This design was run with modified .lib files in place of the original ASAP7 PDK's. Gate delays, capacitances and power were changed (see the excerpt below), so these are not the results of the original ASAP7. The PDK's .lef, .gds and wire RC files are unchanged.

===== src/rtl/alu_bist.sv =====
// Built-in self-test controller for a 4-bit registered ALU: sweeps every op/a/b vector
// and counts mismatches. Define ALU_BIST_FAILLOG_EN to capture the first failing vector.
module alu_bist #(
  parameter int ALU_LAT = 1
) (
  input  logic        clk,
  input  logic        rst,
  input  logic        start,
  output logic [1:0]  alu_op,
  output logic [3:0]  alu_a,
  output logic [3:0]  alu_b,
  input  logic [3:0]  alu_y,
  input  logic        alu_carry,
  output logic        busy,
  output logic        done,
  output logic        pass,
  output logic [10:0] err_count,
  output logic [1:0]  fail_op,
  output logic [3:0]  fail_a,
  output logic [3:0]  fail_b
);

  typedef enum logic [1:0] {
    S_IDLE  = 2'd0,
    S_RUN   = 2'd1,
    S_DRAIN = 2'd2,
    S_DONE  = 2'd3
  } state_e;

  // One in-flight vector: the index {op,a,b} and whether it was really issued.
  typedef struct packed {
    logic       valid;
    logic [9:0] vec;
  } cmp_t;

  state_e      state_q, state_d;
  logic [9:0]  vec_q, vec_d;
  logic [1:0]  drain_q, drain_d;
  logic [10:0] err_q, err_d;
  logic        pass_q, pass_d;
  cmp_t        pipe_q [ALU_LAT];
  cmp_t        pipe_d [ALU_LAT];
  cmp_t        pipe_out;
  logic [4:0]  exp_res;
  logic        mismatch;
  logic        start_ok;

  function automatic logic [4:0] expected_result(input logic [9:0] v);
    logic [3:0] a;
    logic [3:0] b;
    a = v[7:4];
    b = v[3:0];
    case (v[9:8])
      2'b00:   expected_result = {1'b0, a} + {1'b0, b};
      2'b01:   expected_result = {1'b0, a} - {1'b0, b};
      2'b10:   expected_result = {1'b0, a & b};
      default: expected_result = {1'b0, a | b};
    endcase
  endfunction

  assign start_ok = start && ((state_q == S_IDLE) || (state_q == S_DONE));
  assign pipe_out = pipe_q[ALU_LAT-1];
  assign exp_res  = expected_result(pipe_out.vec);
  assign mismatch = pipe_out.valid && ({alu_carry, alu_y} != exp_res);

  // NOTE: every signal written here gets a default first, so no path leaves one unassigned (no latch).
  always_comb begin
    state_d = state_q;
    vec_d   = vec_q;
    drain_d = drain_q;
    err_d   = err_q;
    pass_d  = pass_q;

    if (mismatch) begin
      err_d = err_q + 11'd1;
    end

    case (state_q)
      S_IDLE, S_DONE: begin
        if (start_ok) begin
          state_d = S_RUN;
          vec_d   = '0;
          err_d   = '0;
          pass_d  = 1'b0;
        end
      end
      S_RUN: begin
        if (vec_q == 10'h3FF) begin
          state_d = S_DRAIN;
          vec_d   = '0;
          drain_d = '0;
        end else begin
          vec_d = vec_q + 10'd1;
        end
      end
      S_DRAIN: begin
        // The last vector's compare lands on the same edge that enters DONE.
        if (drain_q == 2'(ALU_LAT - 1)) begin
          state_d = S_DONE;
          drain_d = '0;
          pass_d  = (err_d == 11'd0);
        end else begin
          drain_d = drain_q + 2'd1;
        end
      end
      default: state_d = S_IDLE;
    endcase
  end

  always_comb begin
    pipe_d[0] = '{valid: (state_q == S_RUN), vec: vec_q};
    for (int k = 1; k < ALU_LAT; k++) begin
      pipe_d[k] = pipe_q[k-1];
    end
  end

  // NOTE: sequential state is updated with non-blocking assignments only.
  always_ff @(posedge clk or negedge rst) begin
    if (!rst) begin
      state_q <= S_IDLE;
      vec_q   <= '0;
      drain_q <= '0;
      err_q   <= '0;
      pass_q  <= 1'b0;
    end else begin
      state_q <= state_d;
      vec_q   <= vec_d;
      drain_q <= drain_d;
      err_q   <= err_d;
      pass_q  <= pass_d;
    end
  end

  // NOTE: the compare pipeline is reset so a stale valid entry can never count against a new run.
  always_ff @(posedge clk or negedge rst) begin
    if (!rst) begin
      for (int k = 0; k < ALU_LAT; k++) begin
        pipe_q[k] <= '0;
      end
    end else begin
      for (int k = 0; k < ALU_LAT; k++) begin
        pipe_q[k] <= pipe_d[k];
      end
    end
  end

  assign alu_op    = vec_q[9:8];
  assign alu_a     = vec_q[7:4];
  assign alu_b     = vec_q[3:0];
  assign busy      = (state_q == S_RUN) || (state_q == S_DRAIN);
  assign done      = (state_q == S_DONE);
  assign pass      = pass_q;
  assign err_count = err_q;

`ifdef ALU_BIST_FAILLOG_EN
  logic [9:0] fail_q, fail_d;

  // err_q==0 marks the first mismatch of the run; later ones leave the log alone.
  always_comb begin
    fail_d = fail_q;
    if (start_ok) begin
      fail_d = '0;
    end else if (mismatch && (err_q == 11'd0)) begin
      fail_d = pipe_out.vec;
    end
  end

  always_ff @(posedge clk or negedge rst) begin
    if (!rst) begin
      fail_q <= '0;
    end else begin
      fail_q <= fail_d;
    end
  end

  assign fail_op = fail_q[9:8];
  assign fail_a  = fail_q[7:4];
  assign fail_b  = fail_q[3:0];
`else
  assign fail_op = '0;
  assign fail_a  = '0;
  assign fail_b  = '0;
`endif

endmodule


===== config.mk =====
export PLATFORM = asap7
export DESIGN_NAME = alu_bist
export DESIGN_NICKNAME = d
export VERILOG_FILES = /design/src/rtl/alu_bist.sv
export SDC_FILE = /design/constraint.sdc
export NUM_CORES = 1
export LEC_CHECK = 0
export BUFFER_PORTS_ARGS = -buffer_cell BUFx2_ASAP7_75t_R
export CAP_MARGIN = 10
export CORE_UTILIZATION = 55
export CORNER = TC
export CTS_BUF_LIST = BUFx16f_ASAP7_75t_R
export DETAILED_ROUTE_END_ITERATION = 10
export PLACE_DENSITY = 0.75
export SYNTH_ARGS = -nofsm -noshare
export SYNTH_HDL_FRONTEND = slang
export SYNTH_SLANG_ARGS = --single-unit
export TC_NLDM_LIB_FILES = /design/modified/asap7sc7p5t_AO_RVT_TT_nldm_211120.lib /design/modified/asap7sc7p5t_INVBUF_RVT_TT_nldm_220122.lib /design/modified/asap7sc7p5t_OA_RVT_TT_nldm_211120.lib /design/modified/asap7sc7p5t_SIMPLE_RVT_TT_nldm_211120.lib /design/modified/asap7sc7p5t_SEQ_RVT_TT_nldm_220123.lib

===== constraint.sdc =====
# times in ps, capacitances in fF
create_clock -name clk -period 1085 [get_ports clk]
set_input_delay 54.25 -clock clk [delete_from_list [all_inputs] [get_ports clk]]
set_output_delay 54.25 -clock clk [all_outputs]
set_load 1 [all_outputs]

===== asap7_excerpts/config.mk =====
# Some lines of asap7/config.mk
# The design's config.mk overrides what is set with ?=.
export DONT_USE_CELLS          = *x1p*_ASAP7* *xp*_ASAP7*
export DONT_USE_CELLS          += SDF* ICG*
export IO_PLACER_H             ?= M4
export IO_PLACER_V             ?= M5
export MIN_ROUTING_LAYER       ?= M2
export MIN_CLK_ROUTING_LAYER   ?= M4
export MAX_ROUTING_LAYER       ?= M7

===== asap7_excerpts/tech.lef =====
# Some lines of asap7/lef/asap7_tech_1x_201209.lef
LAYER M1
  TYPE ROUTING ;
  DIRECTION VERTICAL ;
  PITCH 0.036 ;
  WIDTH 0.018 ;
END M1
LAYER M2
  TYPE ROUTING ;
  DIRECTION HORIZONTAL ;
  WIDTH 0.018 ;
  PITCH 0.045 0.036 ;
END M2
LAYER M3
  TYPE ROUTING ;
  DIRECTION VERTICAL ;
  PITCH 0.036 ;
  WIDTH 0.018 ;
END M3
LAYER M4
  TYPE ROUTING ;
  DIRECTION HORIZONTAL ;
  PITCH 0.048 ;
  WIDTH 0.024 ;
END M4
LAYER M5
  TYPE ROUTING ;
  DIRECTION VERTICAL ;
  PITCH 0.048 ;
  WIDTH 0.024 ;
END M5
LAYER M6
  TYPE ROUTING ;
  DIRECTION HORIZONTAL ;
  PITCH 0.064 ;
  WIDTH 0.032 ;
END M6
LAYER M7
  TYPE ROUTING ;
  DIRECTION VERTICAL ;
  PITCH 0.064 ;
  WIDTH 0.032 ;
  TYPE ROUTING ;
  DIRECTION VERTICAL ;
END M7
# Some lines of asap7/lef/asap7sc7p5t_28_R_1x_220121a.lef
SITE asap7sc7p5t
  CLASS CORE ;
  SIZE 0.054 BY 0.270 ;
END asap7sc7p5t

===== asap7_excerpts/setRC.tcl =====
# Some lines of asap7/setRC.tcl
# Resistance in kohm and capacitance in fF, per um of wire. Final timing uses extracted values instead.
set_layer_rc -layer M2 -resistance 4.62311E-02 -capacitance 1.84542E-01
set_layer_rc -layer M3 -resistance 3.63251E-02 -capacitance 1.53955E-01
set_layer_rc -layer M4 -resistance 2.03083E-02 -capacitance 1.89434E-01
set_layer_rc -layer M5 -resistance 1.93005E-02 -capacitance 1.71593E-01
set_layer_rc -layer M6 -resistance 1.18619E-02 -capacitance 1.76146E-01
set_layer_rc -layer M7 -resistance 1.25311E-02 -capacitance 1.47030E-01
set_wire_rc -signal -resistance 3.23151E-02 -capacitance 1.73323E-01
set_wire_rc -clock -resistance 5.13971E-02 -capacitance 1.44549E-01

===== asap7_excerpts/modified/cells.lib =====
/* Modified .lib (not the original ASAP7 values) */
/* An excerpt, not the whole library; the values are the modified ones that the flow read. It holds,
   for a selection of cell families, the type with the most instances after synthesis of the first
   run. Some cells of the worst setup path after layout of the first run are included. Delay tables
   are given for some arcs of that path, cut to the rows and columns near its slews and loads. Of an
   arc's conditions, only those that set its delay on the path are kept. Further tables are
   examples, with their first few index points only. All files have the units and conditions of the
   first. Other cells, attributes and tables are omitted. */
/* /design/modified/asap7sc7p5t_AO_RVT_TT_nldm_211120.lib (modified) */
library (asap7sc7p5t_AO_RVT_TT_nldm_211120) {
  delay_model : table_lookup;
  capacitive_load_unit (1,ff);
  leakage_power_unit : "1pW";
  time_unit : "1ps";
  voltage_unit : "1V";
  input_threshold_pct_fall : 50;
  input_threshold_pct_rise : 50;
  nom_voltage : 0.7;
  output_threshold_pct_fall : 50;
  output_threshold_pct_rise : 50;
  slew_lower_threshold_pct_fall : 10;
  slew_lower_threshold_pct_rise : 10;
  slew_upper_threshold_pct_fall : 90;
  slew_upper_threshold_pct_rise : 90;
  lu_table_template (delay_template_7x7_x1) {
    variable_1 : input_net_transition;
    variable_2 : total_output_net_capacitance;
  }
  cell (AO21x1_ASAP7_75t_R) {
    area : 0.08748;
    leakage_power () {
      value : 82.5064;
    }
    pin (Y) {
      direction : output;
      function : "(A1 * A2) + (B)";
      timing () {
        related_pin : "A1";
        timing_sense : positive_unate;
        timing_type : combinational;
        cell_rise (delay_template_7x7_x1) {
          index_1 ("160, 320");
          index_2 ("1.44, 2.88, 5.76");
          values ( \
            "32.6214, 38.0944, 48.2451", \
            "39.3377, 45.0872, 55.4249" \
          );
        }
      }
    }
    pin (A1) {
      direction : input;
      capacitance : 0.683911;
    }
    pin (A2) {
      direction : input;
      capacitance : 0.701125;
    }
    pin (B) {
      direction : input;
      capacitance : 0.702007;
    }
  }
}
/* /design/modified/asap7sc7p5t_INVBUF_RVT_TT_nldm_220122.lib (modified) */
library (asap7sc7p5t_INVBUF_RVT_TT_nldm_211120) {
  lu_table_template (delay_template_7x7_x1) {
    variable_1 : input_net_transition;
    variable_2 : total_output_net_capacitance;
  }
  power_lut_template (power_template_7x7_x1) {
    variable_1 : input_transition_time;
    variable_2 : total_output_net_capacitance;
  }
  cell (BUFx2_ASAP7_75t_R) {
    area : 0.0729;
    leakage_power () {
      value : 58.6632;
    }
    pin (Y) {
      direction : output;
      function : "A";
      timing () {
        related_pin : "A";
        timing_sense : positive_unate;
        timing_type : combinational;
        cell_rise (delay_template_7x7_x1) {
          index_1 ("5, 10");
          index_2 ("1.44, 2.88");
          values ( \
            "18.3388, 21.9293", \
            "20.2639, 23.7789" \
          );
        }
      }
      internal_power () {
        related_pin : "A";
        rise_power (power_template_7x7_x1) {
          index_1 ("5, 10");
          index_2 ("1.44, 2.88, 5.76");
          values ( \
            "0.116441, 0.12201, 0.127038", \
            "0.113999, 0.119105, 0.1248" \
          );
        }
      }
    }
    pin (A) {
      direction : input;
      capacitance : 0.614421;
    }
  }
  cell (INVx1_ASAP7_75t_R) {
    area : 0.04374;
    leakage_power () {
      value : 43.9966;
    }
    pin (Y) {
      direction : output;
      function : "!A";
      timing () {
        related_pin : "A";
        timing_sense : negative_unate;
        timing_type : combinational;
        cell_rise (delay_template_7x7_x1) {
          index_1 ("5, 10");
          index_2 ("0.72, 1.44");
          values ( \
            "5.94015, 8.46348", \
            "7.48145, 9.98967" \
          );
        }
      }
      internal_power () {
        related_pin : "A";
        rise_power (power_template_7x7_x1) {
          index_1 ("5, 10, 20");
          index_2 ("0.72, 1.44, 2.88");
          values ( \
            "0.139812, 0.143471, 0.145942", \
            "0.133673, 0.137124, 0.138181", \
            "0.13152, 0.133701, 0.138038" \
          );
        }
      }
    }
    pin (A) {
      direction : input;
      capacitance : 0.557935;
    }
  }
}
/* /design/modified/asap7sc7p5t_OA_RVT_TT_nldm_211120.lib (modified) */
library (asap7sc7p5t_OA_RVT_TT_nldm_211120) {
  lu_table_template (delay_template_7x7_x1) {
    variable_1 : input_net_transition;
    variable_2 : total_output_net_capacitance;
  }
  cell (OA21x2_ASAP7_75t_R) {
    area : 0.10206;
    leakage_power () {
      value : 83.5763;
    }
    pin (Y) {
      direction : output;
      function : "(A1 * B) + (A2 * B)";
      timing () {
        related_pin : "B";
        timing_sense : positive_unate;
        timing_type : combinational;
        when : "(A1 * !A2)";
        cell_fall (delay_template_7x7_x1) {
          index_1 ("5, 10, 20");
          index_2 ("1.44, 2.88, 5.76");
          values ( \
            "11.8362, 13.9276, 17.5353", \
            "13.0971, 15.1865, 18.7934", \
            "15.6152, 17.7047, 21.3256" \
          );
        }
      }
    }
    pin (A1) {
      direction : input;
      capacitance : 0.715542;
    }
    pin (A2) {
      direction : input;
      capacitance : 0.754509;
    }
    pin (B) {
      direction : input;
      capacitance : 0.738724;
    }
  }
}
/* /design/modified/asap7sc7p5t_SIMPLE_RVT_TT_nldm_211120.lib (modified) */
library (asap7sc7p5t_SIMPLE_RVT_TT_nldm_211120) {
  lu_table_template (delay_template_7x7_x1) {
    variable_1 : input_net_transition;
    variable_2 : total_output_net_capacitance;
  }
  cell (AND3x1_ASAP7_75t_R) {
    area : 0.08748;
    leakage_power () {
      value : 81.6156;
    }
    pin (Y) {
      direction : output;
      function : "(A * B * C)";
      timing () {
        related_pin : "A";
        timing_sense : positive_unate;
        timing_type : combinational;
        cell_rise (delay_template_7x7_x1) {
          index_1 ("5, 10, 20");
          index_2 ("0.72, 1.44");
          values ( \
            "21.6842, 25.4287", \
            "22.967, 26.7584", \
            "25.8044, 29.4869" \
          );
        }
      }
    }
    pin (A) {
      direction : input;
      capacitance : 0.53078;
    }
    pin (B) {
      direction : input;
      capacitance : 0.497714;
    }
    pin (C) {
      direction : input;
      capacitance : 0.497061;
    }
  }
  cell (FAx1_ASAP7_75t_R) {
    area : 0.20412;
    pin (CON) {
      direction : output;
      function : "(!A * !B) + (!A * !CI) + (!B * !CI)";
      timing () {
        related_pin : "B";
        timing_sense : negative_unate;
        timing_type : combinational;
        when : "(!A * CI)";
        cell_rise (delay_template_7x7_x1) {
          index_1 ("10, 20, 40");
          index_2 ("0.72, 1.44, 2.88");
          values ( \
            "21.3713, 27.0285, 38.1065", \
            "24.4161, 30.1265, 41.211", \
            "30.455, 36.2672, 47.3534" \
          );
        }
      }
    }
    pin (SN) {
      direction : output;
      function : "(A * B * !CI) + (A * !B * CI) + (!A * B * CI) + (!A * !B * !CI)";
    }
    pin (A) {
      direction : input;
      capacitance : 2.17408;
    }
    pin (B) {
      direction : input;
      capacitance : 2.37608;
    }
    pin (CI) {
      direction : input;
      capacitance : 1.77841;
    }
  }
  cell (MAJx2_ASAP7_75t_R) {
    area : 0.13122;
    leakage_power () {
      value : 100.287;
    }
    pin (Y) {
      direction : output;
      function : "(A * B) + (A * C) + (B * C)";
    }
    pin (A) {
      direction : input;
      capacitance : 0.711165;
    }
    pin (B) {
      direction : input;
      capacitance : 1.34197;
    }
    pin (C) {
      direction : input;
      capacitance : 1.14122;
    }
  }
  cell (NAND2x1_ASAP7_75t_R) {
    area : 0.08748;
    leakage_power () {
      value : 44.7054;
    }
    pin (Y) {
      direction : output;
      function : "(!A) + (!B)";
      timing () {
        related_pin : "A";
        timing_sense : negative_unate;
        timing_type : combinational;
        cell_rise (delay_template_7x7_x1) {
          index_1 ("5, 10");
          index_2 ("0.72, 1.44, 2.88");
          values ( \
            "10.5846, 13.6081, 19.5053", \
            "12.3343, 15.4571, 21.3345" \
          );
        }
      }
    }
    pin (A) {
      direction : input;
      capacitance : 1.15851;
    }
    pin (B) {
      direction : input;
      capacitance : 1.15869;
    }
  }
  cell (NOR2x1_ASAP7_75t_R) {
    area : 0.08748;
    leakage_power () {
      value : 70.574;
    }
    pin (Y) {
      direction : output;
      function : "(!A * !B)";
    }
    pin (A) {
      direction : input;
      capacitance : 0.961306;
    }
    pin (B) {
      direction : input;
      capacitance : 0.976493;
    }
  }
  cell (NOR3x1_ASAP7_75t_R) {
    area : 0.16038;
    pin (Y) {
      direction : output;
      function : "(!A * !B * !C)";
      timing () {
        related_pin : "B";
        timing_sense : negative_unate;
        timing_type : combinational;
        cell_fall (delay_template_7x7_x1) {
          index_1 ("10, 20, 40");
          index_2 ("0.72, 1.44, 2.88");
          values ( \
            "13.4806, 16.2522, 21.6952", \
            "17.1332, 20.0427, 25.4477", \
            "22.7695, 26.5072, 33.184" \
          );
        }
      }
    }
    pin (A) {
      direction : input;
      capacitance : 1.26321;
    }
    pin (B) {
      direction : input;
      capacitance : 1.22708;
    }
    pin (C) {
      direction : input;
      capacitance : 1.18579;
    }
  }
  cell (OR3x1_ASAP7_75t_R) {
    area : 0.08748;
    leakage_power () {
      value : 69.1505;
    }
    pin (Y) {
      direction : output;
      function : "(A) + (B) + (C)";
    }
    pin (A) {
      direction : input;
      capacitance : 0.751216;
    }
    pin (B) {
      direction : input;
      capacitance : 0.702389;
    }
    pin (C) {
      direction : input;
      capacitance : 0.702752;
    }
  }
  cell (OR5x1_ASAP7_75t_R) {
    area : 0.11664;
    pin (Y) {
      direction : output;
      function : "(A) + (B) + (C) + (D) + (E)";
      timing () {
        related_pin : "B";
        timing_sense : positive_unate;
        timing_type : combinational;
        cell_fall (delay_template_7x7_x1) {
          index_1 ("20, 40, 80");
          index_2 ("0.72, 1.44, 2.88");
          values ( \
            "49.9874, 55.2172, 63.5523", \
            "55.0347, 60.1918, 68.5199", \
            "63.9229, 69.3039, 77.9469" \
          );
        }
      }
    }
    pin (A) {
      direction : input;
      capacitance : 0.656159;
    }
    pin (B) {
      direction : input;
      capacitance : 0.596477;
    }
    pin (C) {
      direction : input;
      capacitance : 0.594368;
    }
    pin (D) {
      direction : input;
      capacitance : 0.595168;
    }
    pin (E) {
      direction : input;
      capacitance : 0.642549;
    }
  }
  cell (TIEHIx1_ASAP7_75t_R) {
    area : 0.04374;
    leakage_power () {
      value : 0.534868;
    }
    pin (H) {
      direction : output;
      function : "1";
    }
  }
  cell (XNOR2x2_ASAP7_75t_R) {
    area : 0.16038;
    leakage_power () {
      value : 106.442;
    }
    pin (Y) {
      direction : output;
      function : "(A * B) + (!A * !B)";
      timing () {
        related_pin : "B";
        timing_sense : negative_unate;
        timing_type : combinational;
        when : "!A";
        cell_fall (delay_template_7x7_x1) {
          index_1 ("20, 40, 80");
          index_2 ("1.44, 2.88");
          values ( \
            "45.1211, 49.4219", \
            "49.7509, 54.0461", \
            "56.3935, 60.6577" \
          );
        }
      }
    }
    pin (A) {
      direction : input;
      capacitance : 1.05047;
    }
    pin (B) {
      direction : input;
      capacitance : 1.01558;
    }
  }
}
/* /design/modified/asap7sc7p5t_SEQ_RVT_TT_nldm_220123.lib (modified) */
library (asap7sc7p5t_SEQ_RVT_TT_nldm_220123) {
  lu_table_template (delay_template_7x7) {
    variable_1 : input_net_transition;
    variable_2 : total_output_net_capacitance;
  }
  power_lut_template (passive_power_template_7x1) {
    variable_1 : input_transition_time;
  }
  cell (DFFASRHQNx1_ASAP7_75t_R) {
    area : 0.37908;
    leakage_power () {
      value : 144.278;
    }
    pin (QN) {
      direction : output;
      function : "IQN";
      timing () {
        related_pin : "CLK";
        timing_sense : non_unate;
        timing_type : rising_edge;
        cell_rise (delay_template_7x7) {
          index_1 ("5, 10, 20");
          index_2 ("11.52, 23.04");
          values ( \
            "131.301, 189.727", \
            "133.499, 191.922", \
            "137.79, 196.016" \
          );
        }
      }
    }
    pin (CLK) {
      direction : input;
      capacitance : 0.59714;
      internal_power () {
        when : "(!D * !RESETN * !SETN * !QN)";
        rise_power (passive_power_template_7x1) {
          index_1 ("5, 10");
          values ( \
            "0.18958, 0.187517" \
          );
        }
      }
    }
    pin (D) {
      direction : input;
      capacitance : 0.724566;
    }
    pin (RESETN) {
      direction : input;
      capacitance : 0.954329;
    }
    pin (SETN) {
      direction : input;
      capacitance : 1.39249;
    }
    ff (IQN,IQNN) {
      clear : "!SETN";
      clocked_on : "CLK";
      next_state : "!D";
      preset : "!RESETN";
    }
  }
}

(results with the modified .lib)
---- Yosys cells after proc, flatten, opt, wreduce, memory -nomap -nowiden ----
Cells that the tools add are included.
cells by class
  add/sub/neg operators ................... 5
  equal/unequal tests ..................... 10
  multiplexer cells ....................... 17
  bitwise operators ....................... 2
  reductions and logical operators ........ 16
operators by type and width
  kind                                           number
  2-to-1 mux 11 bit                              3
  2-to-1 mux 10 bit                              2
  case mux 10 bit (2 select lines)               1
  case mux 5 bit (3 select lines)                1
  adder 11 x 1 -> 11 bit, second input constant  1
  logical NOT 11 bit                             1
  adder 10 x 1 -> 10 bit, second input constant  1
  == test 10 bit, second input constant          1
  2-to-1 mux 2 bit                               5
  == test 2 bit, second input constant           3
  logical NOT 2 bit                              3
  case mux 2 bit (3 select lines)                1
  AND reduction 3 bit                            2
  nonzero test 2 bit                             3
  adder 4 x 4 -> 5 bit                           1
  != test 5 bit                                  1
  subtractor 4 x 4 -> 5 bit                      1
  AND 4 bit                                      1
  == test 2 x 1 -> 1 bit, second input constant  2
  != test 2 bit, second input constant           2
  bitwise OR 4 bit                               1
  case mux 2 bit (2 select lines)                1
  AND reduction 2 bit                            2
  adder 2 x 1 -> 2 bit, second input constant    1
  other kinds (6)                                9
storage, ports and cells
  flip-flop bits (word level) ............. 37
  bits of input ports ..................... 8
  output and inout port bits .............. 34
  logic and storage cells ................. 57

---- Depth between registers and ports, before layout ----
Gate-level depths: netlist of the first run.
  word-level depth ........................ 8
  mapped depth ............................ 14
  depth with buffers taken out ............ 13

---- Least setup slack after synthesis of the first run ----
Ideal clock, no wire load.
  path type ............................... register to register
  start point ............................. reg pipe_q (netlist bit pipe_out[8])
  end point ............................... reg pass_q (netlist: pass)
  library setup time ...................... 24.0 ps
  arrival time ............................ 491.8 ps
  required time ........................... 1061.0 ps
  slack ................................... 569.2 ps
  cell stages (with the launch flop) ...... 15
  path buffers ............................ 1
  clock period less this slack ............ 515.8 ps
  cells stage by stage .................... DFFASRHQNx1 > BUFx6f > INVx5 > AO21x1 > XNOR2x2 > FAx1 > NOR2x1 > NOR3x1 > OR5x1 > AO211x2 > OA21x2 > OA31x2 > OR5x1 > AOI211x1 > AO31x2
on the way
  word-level cells in the longest chain between the ends .. 8
  elaborated cells between the ends (all ways) .. 10
  classes of those cells .................. eq/ne: 3; mux: 4; reduce/logical: 3
ends and longest elaborated chain
  what                                   line  source
  start, declared                        41    cmp_t pipe_q [ALU_LAT];
  start signal, assigned by index        142   pipe_q[k] <= pipe_d[k];
  == test 2 bit (tied with other cells)  53    case (v[9:8])
  case mux 5 bit (3 select lines) (*)    53
  != test 5 bit (*)                      64    assign mismatch = pipe_out.valid && ({alu_carry, alu_y} != exp_res);
  logical AND 1 bit (*)                  64
  2-to-1 mux 11 bit (*)                  74    if (mismatch) begin
  logical NOT 11 bit (*)                 101   pass_d = (err_d == 11'd0);
  2-to-1 mux 1 bit (*)                   98    if (drain_q == 2'(ALU_LAT - 1)) begin
  case mux 1 bit (2 select lines) (*)    78    case (state_q)
  end signal, assigned                   130   pass_q <= pass_d;
  end, declared                          40    logic pass_q, pass_d;
Mark *: on every way between the ends. The rest lies on a longest branch, timed or not. The select of a mux whose other input is x is not followed.
A chain may end at the register's enable or synchronous reset.

---- Worst setup path in the final report of the first run ----
  start point ............................. reg pipe_q (netlist bit pipe_out[9])
  end point ............................... reg pass_q (netlist: pass)
Same word-level chain as after synthesis.

---- Cells and area after synthesis of the first run, for the excerpt's cell types ----
instances and area
  cell type         number  area (um^2)
  INVx1             44      1.925
  DFFASRHQNx1       37      14.026
  BUFx2             28      2.041
  OA21x2            14      1.429
  AND3x1            13      1.137
  NAND2x1           13      1.137
  AO21x1            12      1.050
  XNOR2x2           11      1.764
  OR3x1             10      0.875
  NOR2x1            9       0.787
  OR5x1             5       0.583
  MAJx2             4       0.525
  NOR3x1            2       0.321
  FAx1              1       0.204
  TIEHIx1           1       0.044
  other types (25)  83      10.454
  total             287     38.302

---- Cell delays on the worst setup path of the routed design of the first run ----
Loads are pin plus wire capacitance. Wire resistance can move a delay away from a plain table lookup.
start of the path
  path type ............................... register to register
  clock arrival at the launching flip-flop .. 43.4 ps
arcs
  cell type    timing arc  edge in and out  input wire delay (ps)  input slew (ps)  fanout  output load (fF)  arc delay (ps)  output arrival (ps)
  DFFASRHQNx1  CLK -> QN   rise -> rise     0.0                    10.9             16      14.78             149.3           192.7
  AO21x1       A1 -> Y     rise -> rise     1.2                    184.1            2       1.95              35.5            229.4
  XNOR2x2      B -> Y      rise -> fall     0.1                    21.0             1       2.43              48.2            277.8
  FAx1         B -> CON    fall -> rise     0.1                    18.5             2       1.71              31.7            309.6
  FAx1         CON -> SN   rise -> fall     0.0                    55.7             1       1.01              22.0            331.6
  NOR2x1       B -> Y      fall -> rise     0.1                    39.8             2       2.34              27.7            359.4
  NOR3x1       B -> Y      rise -> fall     0.3                    37.1             2       1.42              25.4            385.0
  OR5x1        B -> Y      fall -> fall     0.2                    24.6             1       1.07              53.6            438.9
  AO211x2      B -> Y      fall -> fall     0.1                    21.4             2       2.58              26.4            465.4
  OA21x2       B -> Y      fall -> fall     0.1                    15.2             2       2.91              16.3            481.8
  OA31x2       A2 -> Y     fall -> fall     0.5                    12.2             7       6.82              25.0            507.2
  OR5x1        E -> Y      fall -> fall     1.5                    23.9             1       1.25              60.2            568.9
  AOI211x1     A2 -> Y     fall -> rise     0.1                    23.1             1       1.40              18.3            587.3
  AO31x2       A3 -> Y     rise -> rise     0.1                    27.1             1       0.90              20.6            608.0
end of the path
  arrival time ............................ 608.1 ps
  required time ........................... 1105.9 ps
  slack ................................... 497.8 ps

(results with the modified .lib)
==> key figures, run 1 <==
Clock network
  • CTS resizes: 0
  • CTS Buf Count: 5
  • CTS tree: built
  • Post-CTS Hold Fix Bufs: 0
  • CTS clk-pin slew, worst paths: 11 ps
  • Max H-tree Level: 2
  • Worst skew pair latency: 45 ps
  • Setup Fix Bufs, Post-CTS: 0
  • Clock Tree Root: BUFx16f
  • Clk sinks: 37
  • CTS Buffer Depth: 2

Setup path
  • Critical Path Most Common Cell: OR5x1
  • Worst path max stage delay: 149 ps
  • Data arrival time of the critical path: 608 ps
  • CP Class: flip-flop to flip-flop
  • CP Cell Sequence: AO21x1 -> XNOR2x2 -> FAx1 -> NOR2x1 -> NOR3x1 -> OR5x1 -> AO211x2 -> OA21x2 -> OA31x2 -> OR5x1 -> AOI211x1 -> AO31x2
  • Critical Path Start Type: flip-flop
  • Worst path slowest cell: DFFASRHQNx1
  • Worst Setup End Kind: flip-flop
  • WP data required: 1106 ps
  • CP max FO: 16

Layout
  • Design area: 43.8 um^2
  • Storage cell area: 14.0 um^2
  • Antenna cells: 0
  • Non-Filler Instances: 401
  • P&R area growth vs syn: 14.3%
  • Final nets: 350
  • Area occupied by multi-input gates: 20.0 um^2
  • FILL cells: 389
  • Layout cell share with drive strength beyond 1: 0.308

Timing
  • Fin. Hold Viols: 0
  • Fin Setup TNS: 0 ps
  • Post-route minimum period: 587 ps
  • Clock Skews: 3.06 ps
  • RSZ-0062 raised after global routing: false
  • Least-Margin Pin Slew: 212 ps
  • Final Max Tran Viols: 0
  • Final critical-path share of the clock period: 0.541
  • Worst relative slew slack: 0.338
  • F_max: 1700 MHz
  • Final Setup Violations: 0

Yosys
  • Avg Inst Size Synth: 0.133 um^2
  • Cell accounting for the most synthesized area: DFFASRHQNx1
  • YS warnings: 1
  • Top cells by count, synth: INVx1, DFFASRHQNx1, BUFx2
  • Sequential cell area fraction in the yosys report: 0.366
  • Largest cells by area after synthesis: DFFASRHQNx1, BUFx2, INVx1
  • Synth Flop Type: DFFASRHQNx1
  • Synth top area share: 0.366
  • Most frequent cell after synthesis: INVx1
  • Distinct cells, synth: 40
  • Cells after Synth: 287
  • Synthesized flop and latch total: 37
  • Asr flop ratio synth: 1.00
  • Cell Area, Synth: 38.3 um^2

Routing
  • Via density: 6.71
  • DRC viols: 0
  • Pre-antenna DRT Iters: 6
  • M4 WL: 44 um
  • WL M3: 364 um
  • Via count: 2689
  • Avg WL per Cell: 1.69 um
  • Routed M2 length: 243 um
  • Drt initial violations: 52
  • Final WL: 678 um
  • Final ANT Viol Nets: 0

Placement
  • Placed insts: 394
  • Gpl congestion: 0.555
  • Post-DP HPWL: 523 um
  • Dpl cell area: 42.1 um^2
  • Port-buffer cells: 31

Run status
  • Status: complete, no violations

Global routing
  • Total gr overflow: 0
  • Largest net degree at the start of global routing: 38
  • First-pass GRT wire length: 1130 um
  • Total global routing track utilization: 0.0788
  • Number of global-route vias before repair: 2559

Floorplan
  • Core box area: 67.4 um^2
  • Die height: 10.3 um
  • Initial Utilization: 0.569
  • Die Span X: 10.3 um
  • Die area: 107 um^2
  • Num rows: 30
  • Number of top-level pins: 42

Pwr
  • Total chip power: 0.000196 W
  • Cell Pwr Density: 4470 nW/um^2
  • Maximum vdd drop: 0.00123 V
  • Leak: 18.5 nW

Flow run
  • Max_cap viols: 0

Worst hold path
  • Worst hold-check path type: input port to flip-flop
==> flip-flops by register name (all words and copies together) (netlist names) <==
signal     count
pass           1
vec_q         10
drain_q        2
pipe_out      11
err_count     11
state_q        2
==> critical path, delay by kind of cell (launching register included) <==
kind                       cells  cell delay (ps)
xor gates and xnor gates       1               48
DFF                            1              149
adders and majority gates      1               54
AOI/OAI and AO/OA              6              142
and+or+nand+nor                4              167
==> report_power, final <==
part	leakage (nW)	internal, W	switching [W]
sequential	2.72	0.0000261	0.0000107
combinational	14.6	0.0000457	0.0000730
clock	1.17	0.0000217	0.0000188
total	18.5	0.0000935	0.000102
==> worst paths after layout <==
kind	cells past startpoint	from	slack, ps	endpoint
hold reg to reg	1	vec_q[2]	74	pipe_out[2]
hold / removal	2	start	28	err_count[7]
min in group asynchronous	1	rst	41	drain_q[0]
setup reg to reg	12	pipe_out[9]	498	pass
setup / recovery	12	pipe_out[9]	498	pass
max in group asynchronous	1	rst	999	err_count[0]
==> final cells by class <==
| class | count | area share |
|---|---|---|
| Clock buffer | 5 | 0.0366 |
| Clock inverter | 2 | 0.00233 |
| Inverter | 45 | 0.0463 |
| Multi-Input combinational cell | 174 | 0.456 |
| Sequential cell | 37 | 0.320 |
| Tap cell | 60 | 0.0399 |
| Tie cell | 47 | 0.0469 |
| Timing Repair Buffer | 31 | 0.0516 |
==> kinds of logic after synthesis <==
logic type | count (synthesis) | synth area share
AOI/OAI and AO/OA | 71 | 0.234
and+or+nand+nor | 83 | 0.205
other | 2 | 0.00228
DFF | 37 | 0.366
xor gates and xnor gates | 15 | 0.0636
adders and majority gates | 5 | 0.0190
buffers and inverters | 74 | 0.110
==> stage by stage <==
step,util,setup WS [ps],hold WS [ps]
after detailed placement,0.625,504,73.2
after CTS,0.650,500,27.6
after global routing,0.650,479,28.9
final,0.650,498,27.9
after global placement,0.625,513,73.1
after floorplan,-,569,27.4
==> layout by cell type (no fill, tap or decap), types with 2 or more instances in the layout <==
| cell | Yosys | final |
|---|---|---|
| TIELOx1 | 1 | 10 |
| OR5x1 | 5 | 5 |
| AND4x1 | 4 | 4 |
| AOI211x1 | 3 | 3 |
| OA22x2 | 2 | 2 |
| AO32x1 | 9 | 9 |
| TIEHIx1 | 1 | 37 |
| OA211x2 | 7 | 7 |
| XNOR2x2 | 11 | 11 |
| AO31x2 | 2 | 2 |
| XOR2x2 | 2 | 2 |
| AO21x1 | 12 | 12 |
| OAI22x1 | 3 | 3 |
| MAJx2 | 4 | 4 |
| OR4x1 | 6 | 6 |
| BUFx16f | 0 | 5 |
| BUFx2 | 28 | 31 |
| OA21x2 | 14 | 14 |
| OR3x1 | 10 | 10 |
| DFFASRHQNx1 | 37 | 37 |
| NOR2x1 | 9 | 9 |
| NOR3x1 | 2 | 2 |
| AO211x2 | 3 | 3 |
| AOI21x1 | 6 | 6 |
| AND2x2 | 10 | 10 |
| OR4x2 | 2 | 2 |
| XNOR2x1 | 2 | 2 |
| INVx1 | 44 | 45 |
| OAI21x1 | 5 | 5 |
| NAND2x1 | 13 | 13 |
| OR2x2 | 7 | 7 |
| AND3x1 | 13 | 13 |
| OA31x2 | 2 | 2 |
==> per-layer routing <==
metal  GRT usage  vias up  part of all wire
M1             -     1027                 -
M2         0.164     1490              0.36
M3         0.168      137              0.54
M4        0.0242       35             0.065
M5        0.0267        0             0.038
M6             0        0                 0
M7             0        -                 0
(Power assumes the default switching activity.)
==> inputs of run 2 (changes only) <==
- clock period: 1085 -> 566 ps (I/O delays scaled with it)
(results with the modified .lib)
==> key figures, run 2 (synthesis results as in run 1) <==
Setup path
  • Worst Setup End Kind: flip-flop
  • Worst path slowest cell: DFFASRHQNx1
  • CP Class: flip-flop to flip-flop
  • Critical Path Start Type: flip-flop
  • Data arrival time of the critical path: 549 ps (-59 ps)
  • Worst path max stage delay: 92 ps (-58 ps)
  • Levels on crit path: 13 (+1)
  • CP Cell Sequence: INVx5 -> AO21x1 -> XNOR2x2 -> FAx1 -> NOR2x1 -> NOR3x1 -> OR5x1 -> AO211x2 -> OA21x2 -> OA31x2 -> OR5x1 -> AOI211x1 -> AO31x2
  • CP Launch Point: pipe_out[8]
  • R2R Setup Slk: 38 ps (-460 ps)
  • Critical Path Sink: pass
  • Reg2Reg Capture Point: pass
  • WP buf/inv: 1 (+1)
  • Worst flop-to-flop path startpoint: pipe_out[8]
  • Critical Path Most Common Cell: OR5x1
  • CP max FO: 7 (-9)
  • Critical path's top delay family: simple AND/OR/NAND/NOR gates
  • WP data required: 587 ps (-519 ps)
  • FF-to-FF path depth: 13 (+1)

Layout
  • Final nets: 353 (+0.86%)
  • P&R area growth vs syn: 15.1%
  • Layout cell share with drive strength beyond 1: 0.310 (+0.00223)
  • Most frequent cells in the layout: INVx1, DFFASRHQNx1, TIEHIx1
  • Antenna cells: 0 (unchanged)
  • FILL cells: 366 (-5.9%)
  • Most common cell after layout, fill and taps aside: INVx1

Pwr
  • Leak: 18.7 nW (+1.2%)
  • Maximum vdd drop: 0.00228 V (+86%)
  • Cell Pwr Density: 8530 nW/um^2 (+91%)
  • Total chip power: 0.000376 W (+92%)

Routing
  • WL M3: 357 um (-1.9%)
  • Via count: 2658 (-1.2%)
  • Pre-antenna DRT Iters: 4 (-2)
  • Routed M2 length: 240 um (-1.2%)
  • Drt initial violations: 109 (+110%)
  • DRC viols: 0 (unchanged)
  • DR top layer: M5
  • Via density: 6.56 (-2.1%)
  • Final WL: 667 um (-1.6%)
  • Final ANT Viol Nets: 0 (unchanged)
  • Avg WL per Cell: 1.65 um (-2.6%)
  • M4 WL: 44 um (unchanged)

Clock network
  • CTS Buffer Depth: 2 (unchanged)
  • CTS Buf Count: 5 (unchanged)
  • Clk sinks: 37 (unchanged)
  • Setup Fix Bufs, Post-CTS: 0 (unchanged)
  • Worst skew pair latency: 45 ps (about the same)
  • Post-CTS Hold Fix Bufs: 0 (unchanged)
  • Clock Tree Root: BUFx16f
  • CTS clk-pin slew, worst paths: 11 ps (about the same)
  • Max H-tree Level: 2 (unchanged)
  • CTS resizes: 0 (unchanged)
  • CTS tree: built

Timing
  • F_max: 1890 MHz (+11%)
  • Post-route minimum period: 528 ps (-59.1 ps)
  • Fin Setup TNS: 0 ps (unchanged)
  • Worst hold margin: 2.39 ps (-25.6 ps)
  • Final Setup Violations: 0 (unchanged)
  • RSZ-0062 raised after global routing: false
  • Final Max Tran Viols: 0 (unchanged)
  • Final critical-path share of the clock period: 0.933 (+0.392)
  • Fin. Hold Viols: 0 (unchanged)
  • Worst relative slew slack: 0.332 (-0.00567)
  • Clock Skews: 3.40 ps (+0.347 ps)
  • Least-Margin Pin Slew: 214 ps (+1.81 ps)

Floorplan
  • Initial Utilization: 0.569 (unchanged)
  • Core box area: 67.4 um^2 (unchanged)
  • Num rows: 30 (unchanged)
  • Die height: 10.3 um (unchanged)
  • Die Span X: 10.3 um (unchanged)
  • Die area: 107 um^2 (unchanged)
  • Number of top-level pins: 42 (unchanged)

Global routing
  • Total global routing track utilization: 0.0778 (-0.000983)
  • First-pass GRT wire length: 1110 um (-1.4%)
  • Largest net degree at the start of global routing: 38 (unchanged)
  • Total gr overflow: 0 (unchanged)
  • Number of global-route vias before repair: 2543 (-0.63%)

Run status
  • Status: complete, no violations

Worst hold path
  • Worst hold-check path type: input port to flip-flop

Flow run
  • Max_cap viols: 0 (unchanged)

Placement
  • Port-buffer cells: 31 (unchanged)
  • Gpl congestion: 0.588 (+5.9%)
  • Post-DP HPWL: 526 um (+0.55%)
-- run 2: cell count changes in the layout (fill, tap and decap cells not counted), sizes merged --
| cell | change |
|---|---|
| BUF | +3 |
| INV | +1 |
-- run 2: power by group --
| group | switching [W] | total, W | internal (W) |
|---|---|---|---|
| Combinational | 0.000141 | 0.000229 | 0.0000885 |
| Sequential | 0.0000190 | 0.0000690 | 0.0000499 |
| Clock | 0.0000362 | 0.0000780 | 0.0000419 |
-- run 2: worst reg2reg max path: cells and delay by family (launching register included) --
family | cells | stage delay, ps
and+or+nand+nor | 4 | 166
AOI/OAI and AO/OA | 6 | 128
DFF | 1 | 92
adders and majority gates | 1 | 55
xor gates and xnor gates | 1 | 48
buffers and inverters | 1 | 16
-- run 2: worst min path at each step --
stage          startpoint      endpoint  slack (ps)  cells after the start
2_1_floorplan         rst    drain_q[0]           1                      0
3_3_place_gp        start  err_count[7]          50                      2
3_5_place_dp        start  err_count[7]          51                      2
4_1_cts             start  err_count[7]           2                      2
5_1_grt             start  err_count[7]           3                      2
6_report            start  err_count[7]           2                      2
-- run 2: cell type report --
cell class	instances	area, um^2	share of cell area
Clock buffer	5	1.60	0.0364
Timing Repair Buffer	34	2.52	0.0572
Sequential cell	37	14.0	0.318
Tie cell	47	2.06	0.0466
Inverter	45	2.03	0.0460
Clock inverter	3	0.131	0.00298
Multi-Input combinational cell	174	20.0	0.453
Tap cell	60	1.75	0.0397
-- run 2: layer usage --
metal / vias to the layer above / global-route usage
M7: - / 0
M6: 0 / 0
M5: 0 / 0.0275
M4: 33 / 0.0186
M3: 134 / 0.168
M2: 1457 / 0.164
M1: 1034 / -
-- run 2: stage by stage --
step                      utilization  worst slack, ps  std cells  instance area (um^2)
after global routing            0.655             22.4        405                  44.1
after global placement          0.629             49.7        397                  42.4
after floorplan                     -             50.2        332                  40.3
after CTS                       0.655             39.4        405                  44.1
after detailed placement        0.629             44.0        397                  42.4
final                           0.655             37.9        405                  44.1
==> inputs of run 3 (changes only) <==
- ABC_AREA: unset -> 1
(results with the modified .lib)
==> key figures, run 3 <==
Global routing
  • Largest net degree at the start of global routing: 38 (unchanged)
  • Number of global-route vias before repair: 2457 (-3.4%)
  • First-pass GRT wire length: 1060 um (-4.5%)
  • Total gr overflow: 0 (unchanged)
  • Grt M3 use: 0.160 (-0.00754)
  • M4 Use GR: 0.0183 (-0.000256)
  • Total global routing track utilization: 0.0742 (-0.00356)
  • M2 Usage GRT: 0.158 (-0.00572)
  • Busiest layer in global routing: M3

Routing
  • Pre-antenna DRT Iters: 3 (-1)
  • M4 WL: 45 um (+2.3%)
  • DRC viols: 0 (unchanged)
  • WL M3: 320 um (-10%)
  • Final ANT Viol Nets: 0 (unchanged)
  • Avg WL per Cell: 1.41 um (-15%)
  • Via count: 2559 (-3.7%)
  • Routed M2 length: 218 um (-9.2%)
  • Drt initial violations: 52 (-52%)
  • Via density: 5.95 (-9.3%)
  • Final WL: 605 um (-9.3%)

Clock network
  • CTS resizes: 0 (unchanged)
  • Setup Fix Bufs, Post-CTS: 0 (unchanged)
  • Clk sinks: 37 (unchanged)
  • CTS Buffer Depth: 2 (unchanged)
  • Clock Tree Root: BUFx16f
  • Post-CTS Hold Fix Bufs: 0 (unchanged)
  • CTS Buf Count: 5 (unchanged)
  • Max H-tree Level: 2 (unchanged)
  • CTS clk-pin slew, worst paths: 12 ps (about the same)
  • Worst skew pair latency: 44 ps (about the same)
  • CTS tree: built

Setup path
  • Worst flop-to-flop path startpoint: pipe_out[9]
  • Data arrival time of the critical path: 548 ps (-2 ps)
  • Critical Path Start Type: flip-flop
  • Worst Setup End Kind: flip-flop
  • Worst path max stage delay: 94 ps (+2 ps)
  • CP Cell Sequence: INVx6 -> OAI21x1 -> XOR2x2 -> INVx1 -> FAx1 -> AO22x1 -> NOR2x1 -> OAI21x1 -> INVx1 -> OAI21x1 -> NOR2x1 -> OAI21x1 -> OAI21x1 -> BUFx6f -> OAI21x1 -> INVx1 -> OAI22x1 -> NOR2x2 -> OAI21x1 -> OAI21x1
  • CP Class: flip-flop to flip-flop
  • WP data required: 587 ps (about the same)
  • Worst path slowest cell: DFFASRHQNx1
  • CP Launch Point: pipe_out[9]
  • Critical Path Most Common Cell: OAI21x1
  • CP max FO: 11 (+4)

Flow run
  • Max_cap viols: 0 (unchanged)

Layout
  • FILL cells: 374 (+2.2%)
  • Layout cell share with drive strength beyond 1: 0.214 (-0.0966)
  • Most frequent cells in the layout: INVx1, DFFASRHQNx1, TIEHIx1
  • Most common cell after layout, fill and taps aside: INVx1
  • P&R area growth vs syn: 16.3%
  • Final nets: 378 (+7.1%)
  • Design area: 43.8 um^2 (-0.73%)
  • Antenna cells: 0 (unchanged)

Pwr
  • Cell Pwr Density: 5300 nW/um^2 (-38%)
  • Maximum vdd drop: 0.00192 V (-16%)
  • Total chip power: 0.000232 W (-38%)
  • Leak: 21.0 nW (+12%)

Timing
  • Final critical-path share of the clock period: 0.930 (-0.00265)
  • Fin Setup TNS: 0 ps (unchanged)
  • Post-route minimum period: 527 ps (-1.50 ps)
  • Clock Skews: 2.84 ps (-0.568 ps)
  • Final Setup Violations: 0 (unchanged)
  • F_max: 1900 MHz (+0.28%)
  • Final Max Tran Viols: 0 (unchanged)
  • Worst relative slew slack: 0.334 (+0.00139)
  • RSZ-0062 raised after global routing: false
  • Fin. Hold Viols: 0 (unchanged)
  • Worst hold margin: 10.4 ps (+7.99 ps)
  • Least-Margin Pin Slew: 213 ps (-0.444 ps)
  • Final setup margin: 39.4 ps (+1.50 ps)

Yosys
  • Cell accounting for the most synthesized area: DFFASRHQNx1
  • Sequential cell area fraction in the yosys report: 0.373 (+0.00653)
  • Largest cells by area after synthesis: DFFASRHQNx1, OAI21x1, INVx1
  • Synth Flop Type: DFFASRHQNx1
  • Cell Area, Synth: 37.6 um^2 (-1.8%)
  • Synthesized flop and latch total: 37 (unchanged)
  • Distinct cells, synth: 33 (-18%)
  • Avg Inst Size Synth: 0.123 um^2 (-7.9%)
  • Synth top area share: 0.373 (+0.00653)
  • Asr flop ratio synth: 1.00 (unchanged)
  • Most frequent cell after synthesis: INVx1
  • Cells after Synth: 306 (+6.6%)
  • Top cells by count, synth: INVx1, DFFASRHQNx1, OAI21x1
  • YS warnings: 1 (unchanged)

Floorplan
  • Number of top-level pins: 42 (unchanged)
  • Die area: 105 um^2 (-1.4%)
  • Die Span X: 10.3 um (-0.72%)
  • Die height: 10.3 um (-0.72%)
  • Core box area: 66.5 um^2 (-1.3%)
  • Num rows: 30 (unchanged)
  • Initial Utilization: 0.566 (-0.00261)

Run status
  • Status: complete, no violations

Placement
  • Post-DP HPWL: 495 um (-5.9%)
  • Dpl ws: 41.4 ps (-2.68 ps)
  • Gpl congestion: 0.517 (-12%)
  • Dpl cell area: 42.0 um^2 (-0.76%)
  • Port-buffer cells: 31 (unchanged)

Worst hold path
  • Worst hold-check path type: input port to asynchronous set/reset pin
-- run 3: cell count changes after synthesis, sizes merged, moves of 5 or more --
cell / delta
OR4: -8
AND2: -6
BUF: -5
NOR2: +18
NAND2: +5
OR5: -5
OR2: -6
INV: +31
OA211: -5
XNOR2: -12
OAI21: +29
-- run 3: path summary, 6_finish.rpt --
| check | cells past startpoint | end | slack, ps |
|---|---|---|---|
| max in group asynchronous | 1 | pipe_out[4] | 505 |
| min in group clk | 4 | vec_q[3] | 46 |
| max | 20 | pass | 39 |
| min reg2reg | 1 | pipe_out[4] | 65 |
| max reg2reg | 20 | pass | 39 |
| min | 1 | err_count[3] | 10 |
-- run 3: logic make-up after synthesis --
kind of cell,synth area share
buf+inv,0.146
compound gates,0.240
simple gates,0.204
flops,0.373
xor+xnor,0.0298
other cells,0.00232
fa+ha+maj,0.00542
-- run 3: layout make-up --
| cell class | instances | area [um^2] | area share |
|---|---|---|---|
| sequential | 37 | 14.0 | 0.320 |
| inverter | 76 | 3.50 | 0.0799 |
| timing repair buffer | 35 | 2.67 | 0.0610 |
| clock buffer | 5 | 1.60 | 0.0366 |
| multi-input combinational | 167 | 18.0 | 0.412 |
| tap | 60 | 1.75 | 0.0400 |
| tie | 47 | 2.06 | 0.0470 |
| clock inverter | 3 | 0.131 | 0.00300 |
-- run 3: layer usage --
metal | vias to the layer above | part of all wire
M2 | 1381 | 0.36
M6 | 0 | 0
M5 | 0 | 0.035
M7 | - | 0
M3 | 118 | 0.53
M1 | 1027 | -
M4 | 33 | 0.074
-- run 3: report_power, final --
part	total (W)	internal [W]	switching [W]
clock	0.0000777	0.0000418	0.0000359
sequential	0.0000660	0.0000543	0.0000117
combinational	0.0000882	0.0000333	0.0000549
total	0.000232	0.000129	0.000102
-- run 3: per-stage QoR --
stage                     utilization  std cells
after global routing            0.658        430
after CTS                       0.658        430
after global placement          0.632        422
final                           0.658        430
after detailed placement        0.632        422
after floorplan                     -        351
-- run 3: worst max-delay path, delay by kind of cell, from the launching register on --
kind | cells | cell delay, ps
and+or+nand+nor | 3 | 51
adders and majority gates | 1 | 45
DFF | 1 | 94
AOI/OAI and AO/OA | 10 | 160
xor gates and xnor gates | 1 | 44
buffers and inverters | 5 | 101
